This design was run with a modified .lib file in place of the original IHP SG13G2 PDK's. Gate delays, capacitances and power were changed (see the excerpt below), so these are not the results of the original IHP SG13G2. The PDK's .lef, .gds and wire RC files are unchanged.

### src/rtl/selfcomp_timing_monitor.sv
// ============================================================================
// selfcomp_timing_monitor: completion-skew and timing-leak monitor for N DUT copies.
// Optional result compare: define SELFCOMP_RESULT_CHECK_EN.  Rev 1.0
// ============================================================================
`default_nettype none

module selfcomp_timing_monitor #(
  parameter int NUM_COPIES = 2,
  parameter int DATA_W     = 128,
  parameter int CNT_W      = 8,
  parameter int MAX_SKEW   = 64
) (
  input  logic                         clock,
  input  logic                         reset_n,
  input  logic [NUM_COPIES-1:0]        copy_valid,
  input  logic [NUM_COPIES*DATA_W-1:0] copy_result,
  input  logic                         out_ready,
  input  logic                         clear,
  output logic                         busy,
  output logic                         report_valid,
  output logic [CNT_W-1:0]             last_skew,
  output logic                         timing_leak,
  output logic                         timeout,
  output logic                         result_mismatch,
  output logic [CNT_W-1:0]             txn_count,
  output logic [CNT_W-1:0]             leak_count
);

  typedef enum logic [1:0] {
    S_IDLE   = 2'd0,
    S_WAIT   = 2'd1,
    S_REPORT = 2'd2
  } state_e;

  localparam logic [CNT_W-1:0] SKEW_LIMIT = CNT_W'(MAX_SKEW);
  localparam logic [CNT_W-1:0] CNT_SAT    = {CNT_W{1'b1}};

  state_e                state_q, state_d;
  logic [NUM_COPIES-1:0] seen_q, seen_d;
  logic [CNT_W-1:0]      skew_q, skew_d;
  logic                  to_q, to_d;
  logic [CNT_W-1:0]      last_skew_q;
  logic                  leak_q, leak_d;
  logic                  tout_q, tout_d;
  logic [CNT_W-1:0]      txn_q, txn_d, txn_base;
  logic [CNT_W-1:0]      lcnt_q, lcnt_d, lcnt_base;
  logic [NUM_COPIES-1:0] hs, seen_all;
  logic                  rpt;

  assign hs       = copy_valid & {NUM_COPIES{out_ready}};
  assign seen_all = seen_q | hs;
  assign rpt      = (state_q == S_REPORT);

  always_comb begin
    state_d = state_q;
    seen_d  = seen_q;
    skew_d  = skew_q;
    to_d    = to_q;
    case (state_q)
      S_IDLE: begin
        seen_d = '0;
        skew_d = '0;
        to_d   = 1'b0;
        if (&hs) begin
          state_d = S_REPORT;
          seen_d  = hs;
        end else if (|hs) begin
          state_d = S_WAIT;
          seen_d  = hs;
          skew_d  = CNT_W'(1);
        end
      end
      S_WAIT: begin
        seen_d = seen_all;
        if (&seen_all) begin
          state_d = S_REPORT;
        end else if (skew_q == SKEW_LIMIT) begin
          state_d = S_REPORT;
          to_d    = 1'b1;
        end else begin
          skew_d = skew_q + CNT_W'(1);
        end
      end
      S_REPORT: begin
        state_d = S_IDLE;
        seen_d  = '0;
      end
      default: state_d = S_IDLE;
    endcase
  end

  // Clear zeroes the base first so a report in the same cycle still lands.
  always_comb begin
    txn_base  = clear ? '0 : txn_q;
    lcnt_base = clear ? '0 : lcnt_q;
    leak_d    = (~clear & leak_q) | (rpt & (skew_q != '0));
    tout_d    = (~clear & tout_q) | (rpt & to_q);
    txn_d     = txn_base;
    lcnt_d    = lcnt_base;
    if (rpt && (txn_base != CNT_SAT)) txn_d = txn_base + CNT_W'(1);
    if (rpt && (skew_q != '0) && (lcnt_base != CNT_SAT)) lcnt_d = lcnt_base + CNT_W'(1);
  end

  always_ff @(posedge clock or negedge reset_n) begin
    if (!reset_n) begin
      state_q     <= S_IDLE;
      seen_q      <= '0;
      skew_q      <= '0;
      to_q        <= 1'b0;
      last_skew_q <= '0;
      leak_q      <= 1'b0;
      tout_q      <= 1'b0;
      txn_q       <= '0;
      lcnt_q      <= '0;
    end else begin
      state_q <= state_d;
      seen_q  <= seen_d;
      skew_q  <= skew_d;
      to_q    <= to_d;
      leak_q  <= leak_d;
      tout_q  <= tout_d;
      txn_q   <= txn_d;
      lcnt_q  <= lcnt_d;
      if ((state_d == S_REPORT) && !rpt) last_skew_q <= skew_d;
    end
  end

  assign busy         = (state_q == S_WAIT);
  assign report_valid = rpt;
  assign last_skew    = last_skew_q;
  assign timing_leak  = leak_q;
  assign timeout      = tout_q;
  assign txn_count    = txn_q;
  assign leak_count   = lcnt_q;

`ifdef SELFCOMP_RESULT_CHECK_EN
  logic [DATA_W-1:0] cap_q [NUM_COPIES];
  logic              diff;
  logic              mism_q, mism_d;

  for (genvar i = 0; i < NUM_COPIES; i++) begin : g_cap
    always_ff @(posedge clock or negedge reset_n) begin
      if (!reset_n) begin
        cap_q[i] <= '0;
      end else if (hs[i] && !seen_q[i] && !rpt) begin
        cap_q[i] <= copy_result[i*DATA_W +: DATA_W];
      end
    end
  end

  // Only copies that actually completed take part; copy 0 is the reference.
  always_comb begin
    diff = 1'b0;
    for (int i = 1; i < NUM_COPIES; i++) begin
      if (seen_q[i] && seen_q[0] && (cap_q[i] != cap_q[0])) diff = 1'b1;
    end
    mism_d = (~clear & mism_q) | (rpt & diff);
  end

  always_ff @(posedge clock or negedge reset_n) begin
    if (!reset_n) mism_q <= 1'b0;
    else          mism_q <= mism_d;
  end

  assign result_mismatch = mism_q;
`else
  logic unused_result;
  assign unused_result   = ^copy_result;
  assign result_mismatch = 1'b0;
`endif

endmodule

`default_nettype wire
### config.mk
export PLATFORM = ihp-sg13g2
export DESIGN_NAME = selfcomp_timing_monitor
export DESIGN_NICKNAME = d
export VERILOG_FILES = /design/src/rtl/selfcomp_timing_monitor.sv
export SDC_FILE = /design/constraint.sdc
export NUM_CORES = 1
export LEC_CHECK = 0
export BUFFER_PORTS_ARGS = -buffer_cell sg13g2_buf_2
export CAP_MARGIN = 5
export CORE_ASPECT_RATIO = 2
export CORE_MARGIN = 30
export CORE_UTILIZATION = 31
export CTS_CLUSTER_SIZE = 7
export DETAILED_ROUTE_END_ITERATION = 8
export GPL_TIMING_DRIVEN = 1
export LIB_FILES = /design/modified/sg13g2_stdcell_typ_1p20V_25C.lib
export MAX_ROUTING_LAYER = Metal4
export PLACE_DENSITY_LB_ADDON = 0.2
export SETUP_SLACK_MARGIN = 0.02
export SYNTH_ARGS = -nofsm -noshare
export SYNTH_HDL_FRONTEND = slang
export SYNTH_SLANG_ARGS = --single-unit
### constraint.sdc
create_clock -name clock -period 1.3 [get_ports clock]
set_input_delay 0.195 -clock clock [delete_from_list [all_inputs] [get_ports clock]]
set_output_delay 0.195 -clock clock [all_outputs]
set_load 0.02 [all_outputs]
### ihp-sg13g2_excerpts/config.mk
# Some lines of ihp-sg13g2/config.mk
# A value set with ?= is a default, which the design's own settings replace.
export DONT_USE_CELLS += \
sg13g2_lgcp_1 \
sg13g2_sighold \
sg13g2_slgcp_1 \
sg13g2_dfrbp_2
export IO_PLACER_V ?= Metal2
export IO_PLACER_H ?= Metal3
export CORE_MARGIN ?= 17.5
export PLACE_DENSITY ?= 0.65
export MIN_ROUTING_LAYER    ?= Metal2
export MAX_ROUTING_LAYER    ?= Metal5
### ihp-sg13g2_excerpts/tech.lef
# Some lines of ihp-sg13g2/lef/sg13g2_tech.lef
LAYER Metal2
  TYPE ROUTING ;
  DIRECTION VERTICAL ;
  PITCH 0.48 ;
  WIDTH 0.20 ;
END Metal2
LAYER Metal3
  TYPE ROUTING ;
  DIRECTION HORIZONTAL ;
  PITCH 0.42 ;
  WIDTH 0.20 ;
END Metal3
LAYER Metal4
  TYPE ROUTING ;
  DIRECTION VERTICAL ;
  PITCH 0.48 ;
  WIDTH 0.20 ;
END Metal4
LAYER Metal5
  TYPE ROUTING ;
  DIRECTION HORIZONTAL ;
  PITCH 0.42 ;
  WIDTH 0.20 ;
END Metal5
# Some lines of ihp-sg13g2/lef/sg13g2_stdcell.lef
SITE CoreSite
  CLASS CORE ;
  SIZE 0.48 BY 3.78 ;
END CoreSite
### ihp-sg13g2_excerpts/setRC.tcl
# Some lines of ihp-sg13g2/setRC.tcl
# kohm/um and pF/um, for estimates until the routed wires are extracted.
set_layer_rc -layer Metal2 -resistance 2.53519E-03 -capacitance 1.69121E-04
set_layer_rc -layer Metal3 -resistance 1.54329E-03 -capacitance 1.82832E-04
set_layer_rc -layer Metal4 -resistance 6.31424E-04 -capacitance 1.66454E-04
set_layer_rc -layer Metal5 -resistance 6.84051E-04 -capacitance 8.57431E-05
set_wire_rc -signal -resistance 2.07259E-03 -capacitance 1.73072E-04
set_wire_rc -clock -resistance 2.48603E-03 -capacitance 1.44812E-04
### ihp-sg13g2_excerpts/modified/cells.lib
/* modified .lib (not the original values) */
/* An excerpt, not the whole library; the values are the modified ones that the flow read. Cells:
   for some kinds of gate, the type with the most total area after synthesis of the first run. Some
   cells of the worst setup path after synthesis of the first run are included. Delay tables are
   given for some arcs of that path, cut to the rows and columns near its slews and loads. The other
   tables are samples, cut to their first index points. Other cells, attributes and tables are
   omitted. */
/* /design/modified/sg13g2_stdcell_typ_1p20V_25C.lib (modified) */
library (sg13g2_stdcell_typ_1p20V_25C) {
  delay_model : table_lookup;
  capacitive_load_unit (1,pf);
  leakage_power_unit : "1pW";
  time_unit : "1ns";
  voltage_unit : "1V";
  input_threshold_pct_fall : 50;
  input_threshold_pct_rise : 50;
  nom_voltage : 1.2;
  output_threshold_pct_fall : 50;
  output_threshold_pct_rise : 50;
  slew_lower_threshold_pct_fall : 20;
  slew_lower_threshold_pct_rise : 20;
  slew_upper_threshold_pct_fall : 80;
  slew_upper_threshold_pct_rise : 80;
  power_lut_template (POWER_7x7ds1) {
    variable_1 : input_transition_time;
    variable_2 : total_output_net_capacitance;
  }
  lu_table_template (TIMING_DELAY_7x7ds1) {
    variable_1 : input_net_transition;
    variable_2 : total_output_net_capacitance;
  }
  power_lut_template (passive_POWER_7x1ds1) {
    variable_1 : input_transition_time;
  }
  cell (sg13g2_a21oi_1) {
    area : 9.072;
    cell_leakage_power : 231.244;
    pin (Y) {
      direction : "output";
      function : "!((A1*A2)+B1)";
      timing () {
        related_pin : "A1";
        timing_sense : negative_unate;
        timing_type : combinational;
        cell_rise (TIMING_DELAY_7x7ds1) {
          index_1 ("0.0186, 0.0966, 0.174");
          index_2 ("0.001, 0.0234");
          values ( \
            "0.0656743, 0.250184", \
            "0.101707, 0.295627", \
            "0.121431, 0.333833" \
          );
        }
      }
    }
    pin (A1) {
      direction : "input";
      capacitance : 0.00256183;
    }
    pin (A2) {
      direction : "input";
      capacitance : 0.00259207;
    }
    pin (B1) {
      direction : "input";
      capacitance : 0.00244655;
    }
  }
  cell (sg13g2_and3_1) {
    area : 12.7008;
    cell_leakage_power : 227.326;
    pin (X) {
      direction : "output";
      function : "(A*B*C)";
      timing () {
        related_pin : "A";
        timing_sense : positive_unate;
        timing_type : combinational;
        cell_rise (TIMING_DELAY_7x7ds1) {
          index_1 ("0.0186, 0.0966");
          index_2 ("0.001, 0.0234, 0.039");
          values ( \
            "0.0916984, 0.168818, 0.21366", \
            "0.124134, 0.201774, 0.24691" \
          );
        }
      }
    }
    pin (A) {
      direction : "input";
      capacitance : 0.00289072;
    }
    pin (B) {
      direction : "input";
      capacitance : 0.00286643;
    }
    pin (C) {
      direction : "input";
      capacitance : 0.00287563;
    }
  }
  cell (sg13g2_buf_8) {
    area : 23.5872;
    cell_leakage_power : 831.228;
    pin (X) {
      direction : "output";
      function : "A";
      timing () {
        related_pin : "A";
        timing_sense : positive_unate;
        timing_type : combinational;
        cell_rise (TIMING_DELAY_7x7ds1) {
          index_1 ("0.0186, 0.0966, 0.174");
          index_2 ("0.001, 0.1872, 0.312");
          values ( \
            "0.0564291, 0.129998, 0.174304", \
            "0.0946153, 0.169372, 0.213527", \
            "0.119459, 0.196199, 0.240259" \
          );
        }
      }
    }
    pin (A) {
      direction : "input";
      capacitance : 0.0071096;
    }
  }
  cell (sg13g2_dfrbpq_1) {
    area : 48.9888;
    cell_leakage_power : 536.042;
    pin (Q) {
      direction : "output";
      function : "IQ";
      timing () {
        related_pin : "CLK";
        timing_sense : non_unate;
        timing_type : rising_edge;
        cell_rise (TIMING_DELAY_7x7ds1) {
          index_1 ("0.0186, 0.0966, 0.174");
          index_2 ("0.0234, 0.039");
          values ( \
            "0.345627, 0.4132", \
            "0.405135, 0.472889", \
            "0.44499, 0.512727" \
          );
        }
      }
    }
    pin (CLK) {
      direction : "input";
      capacitance : 0.00243732;
      internal_power () {
        rise_power (passive_POWER_7x1ds1) {
          index_1 ("0.0186, 0.0966, 0.174");
          values ( \
            "0.00762229, 0.00735574, 0.00737396" \
          );
        }
      }
    }
    pin (D) {
      direction : "input";
      capacitance : 0.00124927;
    }
    pin (RESET_B) {
      direction : "input";
      capacitance : 0.00447626;
    }
    ff (IQ,IQN) {
      clear : "RESET_B'";
      clocked_on : "CLK";
      next_state : "D";
    }
  }
  cell (sg13g2_inv_1) {
    area : 5.4432;
    cell_leakage_power : 105.215;
    pin (Y) {
      direction : "output";
      function : "!(A)";
      timing () {
        related_pin : "A";
        timing_sense : negative_unate;
        timing_type : combinational;
        cell_rise (TIMING_DELAY_7x7ds1) {
          index_1 ("0.0186, 0.0966, 0.174");
          index_2 ("0.001, 0.0234");
          values ( \
            "0.0224155, 0.0925376", \
            "0.0434184, 0.138843", \
            "0.0539106, 0.175523" \
          );
        }
      }
    }
    pin (A) {
      direction : "input";
      capacitance : 0.00266673;
    }
  }
  cell (sg13g2_mux2_1) {
    area : 18.144;
    cell_leakage_power : 317.777;
    pin (X) {
      direction : "output";
      function : "(!S*A0)+(S*A1)";
      timing () {
        related_pin : "A0";
        timing_sense : positive_unate;
        timing_type : combinational;
        cell_rise (TIMING_DELAY_7x7ds1) {
          index_1 ("0.0186, 0.0966, 0.174");
          index_2 ("0.001, 0.0234");
          values ( \
            "0.080873, 0.153164", \
            "0.117227, 0.189858", \
            "0.141965, 0.215511" \
          );
        }
      }
      internal_power () {
        related_pin : "S";
        rise_power (POWER_7x7ds1) {
          index_1 ("0.0186, 0.0966, 0.174");
          index_2 ("0.001, 0.0234");
          values ( \
            "0.00853216, 0.00888993", \
            "0.0084463, 0.00878593", \
            "0.00841698, 0.00869005" \
          );
        }
      }
    }
    pin (A0) {
      direction : "input";
      capacitance : 0.00275274;
    }
    pin (A1) {
      direction : "input";
      capacitance : 0.00285576;
    }
    pin (S) {
      direction : "input";
      capacitance : 0.00499981;
    }
  }
  cell (sg13g2_nand2_1) {
    area : 7.2576;
    cell_leakage_power : 138.93;
    pin (Y) {
      direction : "output";
      function : "!(A*B)";
    }
    pin (A) {
      direction : "input";
      capacitance : 0.00271277;
    }
    pin (B) {
      direction : "input";
      capacitance : 0.00279943;
    }
  }
  cell (sg13g2_nand2b_1) {
    area : 9.072;
    pin (Y) {
      direction : "output";
      function : "!(!A_N*B)";
      timing () {
        related_pin : "B";
        timing_sense : negative_unate;
        timing_type : combinational;
        cell_fall (TIMING_DELAY_7x7ds1) {
          index_1 ("0.174, 0.3294, 0.6408");
          index_2 ("0.001, 0.0234");
          values ( \
            "0.0739174, 0.194854", \
            "0.0921273, 0.244775", \
            "0.116497, 0.322673" \
          );
        }
      }
    }
    pin (A_N) {
      direction : "input";
      capacitance : 0.00210765;
    }
    pin (B) {
      direction : "input";
      capacitance : 0.00284385;
    }
  }
  cell (sg13g2_nor2_1) {
    area : 7.2576;
    cell_leakage_power : 131.019;
    pin (Y) {
      direction : "output";
      function : "!(A+B)";
    }
    pin (A) {
      direction : "input";
      capacitance : 0.00377044;
    }
    pin (B) {
      direction : "input";
      capacitance : 0.00361963;
    }
  }
  cell (sg13g2_nor3_1) {
    area : 9.072;
    pin (Y) {
      direction : "output";
      function : "!(A+B+C)";
      timing () {
        related_pin : "C";
        timing_sense : negative_unate;
        timing_type : combinational;
        cell_rise (TIMING_DELAY_7x7ds1) {
          index_1 ("0.0186, 0.0966");
          index_2 ("0.001, 0.0234, 0.039");
          values ( \
            "0.0835544, 0.388973, 0.596626", \
            "0.121491, 0.433686, 0.642154" \
          );
        }
      }
    }
    pin (A) {
      direction : "input";
      capacitance : 0.00373362;
    }
    pin (B) {
      direction : "input";
      capacitance : 0.0037476;
    }
    pin (C) {
      direction : "input";
      capacitance : 0.00359446;
    }
  }
  cell (sg13g2_o21ai_1) {
    area : 9.072;
    cell_leakage_power : 252.014;
    pin (Y) {
      direction : "output";
      function : "!((A1+A2)*B1)";
      timing () {
        related_pin : "A1";
        timing_sense : negative_unate;
        timing_type : combinational;
        cell_rise (TIMING_DELAY_7x7ds1) {
          index_1 ("0.0186, 0.0966, 0.174");
          index_2 ("0.001, 0.0234");
          values ( \
            "0.0909044, 0.304133", \
            "0.129674, 0.348204", \
            "0.154882, 0.38592" \
          );
        }
      }
      internal_power () {
        related_pin : "B1";
        rise_power (POWER_7x7ds1) {
          index_1 ("0.0186, 0.0966");
          index_2 ("0.001, 0.0234");
          values ( \
            "0.00112199, 0.00146223", \
            "0.00102038, 0.00130586" \
          );
        }
      }
    }
    pin (A1) {
      direction : "input";
      capacitance : 0.00411329;
    }
    pin (A2) {
      direction : "input";
      capacitance : 0.00407553;
    }
    pin (B1) {
      direction : "input";
      capacitance : 0.00391575;
    }
  }
  cell (sg13g2_or3_1) {
    area : 12.7008;
    cell_leakage_power : 152.404;
    pin (X) {
      direction : "output";
      function : "(A+B+C)";
      timing () {
        related_pin : "C";
        timing_sense : positive_unate;
        timing_type : combinational;
        cell_fall (TIMING_DELAY_7x7ds1) {
          index_1 ("0.0966, 0.174");
          index_2 ("0.001, 0.0234");
          values ( \
            "0.172392, 0.264345", \
            "0.200525, 0.294072" \
          );
        }
      }
    }
    pin (A) {
      direction : "input";
      capacitance : 0.00267206;
    }
    pin (B) {
      direction : "input";
      capacitance : 0.00260346;
    }
    pin (C) {
      direction : "input";
      capacitance : 0.00247517;
    }
  }
  cell (sg13g2_tielo) {
    area : 7.2576;
    cell_leakage_power : 120.902;
    pin (L_LO) {
      direction : "output";
      function : "0";
    }
  }
  cell (sg13g2_xor2_1) {
    area : 14.5152;
    cell_leakage_power : 303.1;
    pin (X) {
      direction : "output";
      function : "(A^B)";
      timing () {
        related_pin : "A";
        timing_sense : non_unate;
        timing_type : combinational;
        cell_rise (TIMING_DELAY_7x7ds1) {
          index_1 ("0.0186, 0.0966");
          index_2 ("0.001, 0.0234");
          values ( \
            "0.0516791, 0.167787", \
            "0.0768588, 0.196915" \
          );
        }
      }
    }
    pin (A) {
      direction : "input";
      capacitance : 0.00712413;
    }
    pin (B) {
      direction : "input";
      capacitance : 0.00636816;
    }
  }
}
# results with the modified .lib
==> The excerpt's cells in the synthesized netlist of the first run <==
{ "synth_cell_usage": {"columns": ["cell_type", "n", "total_area_um2"], "rows": [
  ["dfrbpq_1", 39, 1910.6],
  ["mux2_1", 11, 199.6],
  ["o21ai_1", 16, 145.2],
  ["nand2_1", 14, 101.6],
  ["a21oi_1", 11, 99.8],
  ["inv_1", 13, 70.8],
  ["nor2_1", 9, 65.3],
  ["or3_1", 5, 63.5],
  ["xor2_1", 4, 58.1],
  ["and3_1", 4, 50.8],
  ["nor3_1", 5, 45.4],
  ["nand2b_1", 3, 27.2],
  ["buf_8", 1, 23.6],
  ["tielo", 1, 7.3],
  ["types not in the excerpt (19)", 56, 633.1],
  ["total", 192, 3501.7]
]} }

==> Worst setup path after synthesis of the first run, arc by arc <==
No wires, ideal clock.
{ "synth_launch": {"path_type": "reg-to-reg", "launch_clock_arrival_ns": 0.0000} }
{ "synth_arcs": {"columns": ["cell_type", "arc", "edges", "in_slew_ns", "output_load_pF", "arc_delay_ns"], "rows": [
  ["dfrbpq_1", "CLK->Q", "rise->rise", 0.0000, 0.0341, 0.3779],
  ["nand2b_1", "B->Y", "rise->fall", 0.2279, 0.0105, 0.1364],
  ["nor3_1", "C->Y", "fall->rise", 0.0951, 0.0117, 0.2701],
  ["nand3_1", "C->Y", "rise->fall", 0.2876, 0.0132, 0.2030],
  ["or3_1", "C->X", "fall->fall", 0.1540, 0.0026, 0.1998],
  ["a21oi_1", "A1->Y", "fall->rise", 0.0431, 0.0012, 0.0790]
]} }
{ "synth_capture": {"arrival_ns": 1.2663, "required_ns": 1.0911, "path_slack_ns": -0.1752} }

# results with the modified .lib
==> summary.txt, run 1 <==
POWER
--------------------------------------------------------------------------------------
Cell Pwr Density                                                           592 mW/mm^2
Clock Power Share                                                                28.7%
Net switching component of the power                                            768 uW
Fraction of power spent switching nets                                           26.4%
Lkg Pwr                                                                         795 nW
Sequential power share                                                           44.8%
Combinational cell fraction of total power                                       26.6%
Internal portion of total power                                                2.14 mW
Final Power                                                                    2.91 mW
Peak supply drop                                                             0.00927 V

TIMING
--------------------------------------------------------------------------------------
Slew of the pin with the lowest slew margin                                   0.223 ns
Worst Clk Skew                                                              0.00330 ns
Unrepaired setup endpoints after global routing                                   true
Final period utilization                                                          108%
Final critical-path setup slack                                              -0.102 ns
Period minus WS final                                                          1.40 ns
Setup TNS                                                                     -1.43 ns
Count of final max-slew check failures                                               0
Rel. slew slack                                                                  91.1%
Timing-limited maximum frequency                                             0.713 GHz
Number of hold violations in the final report                                        0
Number of setup violations in the final report                                      21
Worst hold margin                                                             0.347 ns
Pins over their fanout limit                                                         0

YOSYS
--------------------------------------------------------------------------------------
Per-instance average area after synthesis                                    18.2 um^2
Top cell type by total area after synthesis                                   dfrbpq_1
Netlist area before placement                                             0.00350 mm^2
Cell types occupying the most area after synthesis                        dfrbpq_1 55%, mux2_1 5.7%, o21ai_1 4.1%
Post-synthesis sequential area ratio                                             54.6%
Most instantiated flip-flop cell in the synthesis netlist                     dfrbpq_1
Ys Warns                                                                             1
Number of cells produced by synthesis                                              192
Proportion of netlist area held by the largest area contributor                  54.6%
Number of distinct standard cells referenced by the synthesized netlist             33
Syn Nets                                                                           454
Post-synthesis sequential element count                                             39

WORST SETUP PATH
--------------------------------------------------------------------------------------
Number of buffers and inverters on the critical path                                 3
Launching instance or port of the critical path                              skew_q[7]
Number of cells on the critical path                                                 8
CP max-delay cell                                                             dfrbpq_1
Worst EP arrival                                                               1.38 ns
Category of the most critical setup path                                    reg -> reg
Startpoint of the worst register-to-register path                            skew_q[7]
Worst reg2reg endpoint                                                    last_skew[1]
Required time of the worst setup path                                          1.28 ns
Worst R2R Path Depth                                                                 8
Worst-path cell chain                                                     buf_2 -> nor3_2 -> nand3_1 -> buf_2 -> nand2b_1 -> a22oi_1 -> buf_8 -> mux2_1
Most common cell on crit path                                                    buf_2
Cell family with most CP delay                                            simple AND/OR/NAND/NOR gates
Internal reg-to-reg setup slack                                               -0.10 ns
Kind of start point of the critical path                                     flip-flop
Type of element capturing the critical path                                  flip-flop
Peak fanout along the critical path                                                  8
Delay of the slowest cell on the worst path                                    0.27 ns

GLOBAL ROUTING
--------------------------------------------------------------------------------------
Antenna violations before repair                                                     0
Pin count of the biggest net entering global routing                                 9
Global-route wire length before repair                                        12400 um
Number of global-route vias before repair                                         1876
Global routing usage summed across all routing layers                            5.52%
Global route overflow                                                                0

CTS
--------------------------------------------------------------------------------------
Number of buffers on the longest clock path                                          2
Count of hold-fix buffers inserted at cts                                            0
Worst-Skew Late Latency                                                        0.16 ns
TritonCTS buffer count                                                               9
Clock Pin Slew Worst Setup and Hold Paths                                      0.03 ns
Clock root buffer                                                                buf_8
Level count of the clock H-tree                                                      3
Sink count of the clock tree                                                        39
TritonCTS clock tree                                                             built

FLOORPLAN
--------------------------------------------------------------------------------------
# Taps                                                                               0
Initial core utilization                                                         31.7%
Cell Rows                                                                           39
Die Span X                                                                      135 um
Die area                                                                   0.0284 mm^2
Core footprint                                                             0.0110 mm^2
I/O Pins                                                                           291
Die Ht                                                                          210 um

PLACED DESIGN
--------------------------------------------------------------------------------------
Post-DP HPWL                                                                   6070 um
Pre-CTS setup slack                                                          -0.178 ns
Post-detailed-placement cell area                                         0.00436 mm^2
I/O Buffers                                                                         33
Placer congestion estimate                                                       0.602
Placed Instances                                                                   298

ROUTING
--------------------------------------------------------------------------------------
Routed WL                                                                      7890 um
Number of iterations in the first detailed-routing pass                              4
Mean number of vias per cell                                                      5.52
Via count                                                                         1821
Mean routed wirelength per cell                                                23.9 um
Initial detailed-routing violation count                                            86
Post-route DRC violation count                                                       0
Antenna-violating nets left                                                          0

FLOW RUN
--------------------------------------------------------------------------------------
Count of maximum capacitance violations                                              0

HOLD PATH
--------------------------------------------------------------------------------------
Hold Crit Class                                                            in -> async

LAYOUT
--------------------------------------------------------------------------------------
Finished Cell Area                                                        0.00491 mm^2
Seq. cell area                                                            0.00193 mm^2
Area taken by multi-input logic gates                                     0.00156 mm^2
Final cell utilization of the core                                               44.5%
Cell Count, Final, Fillers Out                                                     330
Count of fill cells added during filler insertion                                  701
Antenna diode count                                                                  0
P&R area growth vs syn                                                           40.2%
Share of final-layout standard cells stronger than drive strength 1              31.2%
Nets                                                                               587

OUTCOME
--------------------------------------------------------------------------------------
Failing checks                                                            negative setup slack
Outcome                                                                   complete, but fails checks

==> layout by cell type, fill, tap and decap left out, drive strengths merged, types with 6 or more instances in the layout <==
cell type  Yosys  layout
a21oi         15      15
buf            5     142
dfrbpq        39      39
inv           13      14
mux2          11      11
nand2         14      14
nand3          8       8
nand4          6       6
nor2          10      10
nor2b          7       7
o21ai         16      16
==> power groups by stage <==
| stage | logic (mW) | registers, mW | clock network (mW) |
|---|---|---|---|
| 6_report | 0.772 | 1.30 | 0.833 |
| 5_1_grt | 0.851 | 1.31 | 0.898 |
| 4_1_cts | 0.758 | 1.30 | 0.855 |
| 3_5_place_dp | 0.684 | 1.31 | 0 |
| 3_3_place_gp | 0.677 | 1.31 | 0 |
| 2_1_floorplan | 0.322 | 1.36 | 0 |
==> cell families (layout without fill, tap and decap cells) <==
group                  Yosys count  after routing  share of synthesized area [%]
other                            1              1                          0.207
AO/OA/AOI/OAI                   38             38                           11.0
multiplexers                    11             11                           5.70
buffers and inverters           18            156                           3.63
flip-flops                      39             39                           54.6
XOR/XNOR                         6              6                           2.49
AND/OR/NAND/NOR                 79             79                           22.4
==> final cells by class <==
class / count / area share [%]
repair buffers: 127 / 22.0
tie cells: 1 / 0.148
clock buffers: 15 / 5.21
clock inverters: 1 / 0.111
multi-input cells: 134 / 31.7
flip-flops and latches: 39 / 39.3
inverters: 13 / 1.44
==> flip-flops by register name, summed over array words and instances, names as in the netlist <==
register,cells
last_skew,8
leak_count,8
skew_q,8
txn_count,8
seen_q,2
state_q,2
timeout,1
timing_leak,1
to_q,1
==> what timing repair did <==
action / CTS / global route
endpoints found under the setup margin: 25 / 35
pin swaps: 14 / 24
setup buffers: 11 / 8
gates cloned: 0 / 0
resized for setup: 16 / 22
==> metal layers <==
layer / share of wire, % / vias up / routed length, um / global-route usage (%)
Metal5: 0 / - / 0 / -
Metal4: 1.7 / 0 / 138 / 0
Metal3: 38 / 29 / 3020 / 5.53
Metal2: 60 / 808 / 4740 / 11.0
Metal1: - / 984 / - / -
==> how the worst max path moves through the flow <==
stage / endpoint / slack, ns
final: last_skew[1] / -0.10
after detailed placement: leak_count[4] / -0.18
after CTS: leak_count[0] / -0.13
after global placement: leak_count[4] / -0.17
after global routing: last_skew[5] / -0.22
after floorplan: leak_count[5] / -0.07
==> synth_stat cells (3+ instances only) <==
cell type	instances
a21o_1	4
a21oi_1	11
a21oi_2	4
a22oi_1	3
and2_1	4
and3_1	4
dfrbpq_1	39
inv_1	13
mux2_1	11
nand2_1	14
nand2b_1	3
nand3_1	8
nand4_1	6
nor2_1	9
nor2b_1	7
nor3_1	5
nor4_1	3
o21ai_1	16
or3_1	5
xor2_1	4
Power figures use the tool's default switching activity.
==> run 2: changes to the inputs <==
--- a/config.mk
+++ b/config.mk
@@ -10,9 +10,10 @@
 export CORE_ASPECT_RATIO = 2
 export CORE_MARGIN = 30
 export CORE_UTILIZATION = 31
+export CTS_CLUSTER_DIAMETER = 80
 export CTS_CLUSTER_SIZE = 7
 export DETAILED_ROUTE_END_ITERATION = 8
-export GPL_TIMING_DRIVEN = 1
+export GPL_TIMING_DRIVEN = 0
 export LIB_FILES = /design/modified/sg13g2_stdcell_typ_1p20V_25C.lib
 export MAX_ROUTING_LAYER = Metal4
 export PLACE_DENSITY_LB_ADDON = 0.2
# results with the modified .lib
==> run 2 against run 1 <==
- the run still ends with negative setup slack unresolved
- register-to-register slack worse by 0.08 ns
- fmax shrank 5.3%
- routed wire length grew 8.3%
- worst setup slack worse by 0.079 ns
- largest power group unchanged
- highest routed layer unchanged
==> summary.txt, run 2 (same netlist as run 1, synthesis figures left out) <==
OUTCOME
----------------------------------------------------------------------------------
Outcome                                                               complete, but fails checks
Failing checks                                                        negative setup slack

ROUTING
----------------------------------------------------------------------------------
Routed WL                                                                  8550 um   +8.3%
Mean routed wirelength per cell                                            28.8 um   +20%
Metal4 layer wire length in the routed design                               580 um   +320%
Number of iterations in the first detailed-routing pass                          4   unchanged
Via count                                                                     1769   -2.9%
Metal2 layer wirelength in the final routing                               4710 um   -0.51%
Initial detailed-routing violation count                                        92   +7.0%
Metal3 layer wire length in the routed design                              3250 um   +7.9%
Post-route DRC violation count                                                   0   unchanged
Antenna-violating nets left                                                      0   unchanged
Mean number of vias per cell                                                  5.96   +7.9%

GLOBAL ROUTING
----------------------------------------------------------------------------------
Pin count of the biggest net entering global routing                             9   unchanged
Global route overflow                                                            0   unchanged
Antenna violations before repair                                                 0   unchanged
Global-route wire length before repair                                    12500 um   +0.87%
Global routing usage summed across all routing layers                        5.74%   +0.22 points
Number of global-route vias before repair                                     1767   -5.8%

WORST SETUP PATH
----------------------------------------------------------------------------------
Kind of start point of the critical path                                 flip-flop
Worst EP arrival                                                           1.43 ns   +0.05 ns
Category of the most critical setup path                                reg -> reg
Required time of the worst setup path                                      1.25 ns   -0.03 ns
Peak fanout along the critical path                                              4   -4
Type of element capturing the critical path                              flip-flop
Worst R2R Path Depth                                                             8   unchanged

POWER
----------------------------------------------------------------------------------
Cell Pwr Density                                                       637 mW/mm^2   +7.6%
Peak supply drop                                                         0.00437 V   -53%
Lkg Pwr                                                                     815 nW   +2.5%
Final Power                                                                3.09 mW   +6.5%

TIMING
----------------------------------------------------------------------------------
Worst Clk Skew                                                          0.00253 ns   -0.000774 ns
Final critical-path setup slack                                          -0.181 ns   -0.0787 ns
Timing-limited maximum frequency                                         0.675 GHz   -5.3%
Slew of the pin with the lowest slew margin                               0.232 ns   +0.00926 ns
Pins over their fanout limit                                                     0   unchanged
Number of hold violations in the final report                                    0   unchanged
Period minus WS final                                                      1.48 ns   +0.0787 ns
Unrepaired setup endpoints after global routing                               true
Rel. slew slack                                                              90.7%   -0.37 points
Count of final max-slew check failures                                           0   unchanged
Final period utilization                                                      114%   +6.1 points
Number of setup violations in the final report                                  33   +57%

PLACED DESIGN
----------------------------------------------------------------------------------
I/O Buffers                                                                     33   unchanged
Post-DP HPWL                                                               5980 um   -1.6%
Placed Instances                                                               237   -20%
Pre-CTS setup slack                                                      -0.440 ns   -0.261 ns
Placer congestion estimate                                                   0.603   about the same

LAYOUT
----------------------------------------------------------------------------------
Cell Count, Final, Fillers Out                                                 297   -10%
Leading cell type in the layout, fill and taps excluded                      buf_2
Antenna diode count                                                              0   unchanged
Most frequent cells in the layout                                     46 x buf_2, 41 x buf_1, 23 x dfrbpq_1, 19 x buf_8
P&R area growth vs syn                                                       38.7%
Nets                                                                           554   -5.6%
Count of fill cells added during filler insertion                              685   -2.3%
Share of final-layout standard cells stronger than drive strength 1          38.0%   +6.8 points

FLOORPLAN
----------------------------------------------------------------------------------
Initial core utilization                                                     31.7%   unchanged
# Taps                                                                           0   unchanged
Die area                                                               0.0284 mm^2   unchanged
I/O Pins                                                                       291   unchanged
Cell Rows                                                                       39   unchanged
Die Span X                                                                  135 um   unchanged
Die Ht                                                                      210 um   unchanged
Core footprint                                                         0.0110 mm^2   unchanged

CTS
----------------------------------------------------------------------------------
Number of buffers on the longest clock path                                      2   unchanged
Worst-Skew Late Latency                                                    0.17 ns   about the same
TritonCTS buffer count                                                           9   unchanged
Clock Pin Slew Worst Setup and Hold Paths                                  0.03 ns   about the same
TritonCTS clock tree                                                         built
Clock root buffer                                                            buf_8
Level count of the clock H-tree                                                  3   unchanged
Sink count of the clock tree                                                    39   unchanged
Count of hold-fix buffers inserted at cts                                        0   unchanged

HOLD PATH
----------------------------------------------------------------------------------
Cell count of the worst hold path                                                3
Hold Crit Class                                                          in -> reg

FLOW RUN
----------------------------------------------------------------------------------
Count of maximum capacitance violations                                          0   unchanged

## run 2: changes by cell type in the layout (fill, tap and decap cells not counted), sizes merged
| cell | before | now |
|---|---|---|
| buf | 142 | 109 |
## run 2: per-stage QoR
step                      setup TNS, ns  area (um^2)  hold WS, ns  util [%]
final                             -3.23         4860        0.287      44.0
after global routing              -5.65         4860        0.286      44.0
after CTS                         -2.05         4650        0.276      42.1
after detailed placement         -10.77         3930        0.435      35.6
after global placement            -6.58         3840        0.430      34.8
after floorplan                  -0.222         3540        0.346         -
## run 2: per-layer routing
metal	part of all wire (%)	vias to the layer above	GRT usage [%]
Metal4	6.8	0	0.554
Metal5	0	-	-
Metal2	55	795	11.3
Metal3	38	62	5.47
Metal1	-	912	-
## run 2: final timing paths
kind / start / endpoint / slack [ns]
max: skew_q[2] / leak_count[2] / -0.18
min: out_ready / state_q[0] / 0.29
max reg2reg: skew_q[2] / leak_count[2] / -0.18
min reg2reg: timeout / timeout / 0.44
max in group asynchronous: reset_n / last_skew[1] / 0.27
min in group asynchronous: reset_n / txn_count[2] / 0.48
## run 2: power by group
group | total, mW | switching, mW | internal (mW)
logic | 0.914 | 0.462 | 0.452
registers | 1.33 | 0.0645 | 1.26
clock network | 0.851 | 0.312 | 0.538
total | 3.09 | 0.839 | 2.25
## run 2: final cells by class
class	count	area, um^2	area share, %
Inverter	13	76.2	1.57
Clock buffer	15	256	5.27
Multi-Input combinational cell	134	1560	32.1
Timing Repair Buffer	90	974	20.1
Tie cell	1	7.26	0.149
Buffer	4	38.1	0.785
Sequential cell	39	1940	39.9
Clock inverter	1	5.44	0.112
## run 2: repair_timing
action | CTS | global route
endpoints found under the setup margin | 36 | 34
setup buffers | 46 | 13
gates resized for setup | 44 | 24
pin swaps | 29 | 20
## run 2: critical path, cell delays in order, from the launching register on
cell      delay [ns]
dfrbpq_2        0.30
nor4_2          0.27
buf_1           0.13
a21oi_2         0.11
buf_8           0.12
buf_2           0.08
buf_1           0.07
and4_1          0.09
nor3_2          0.10
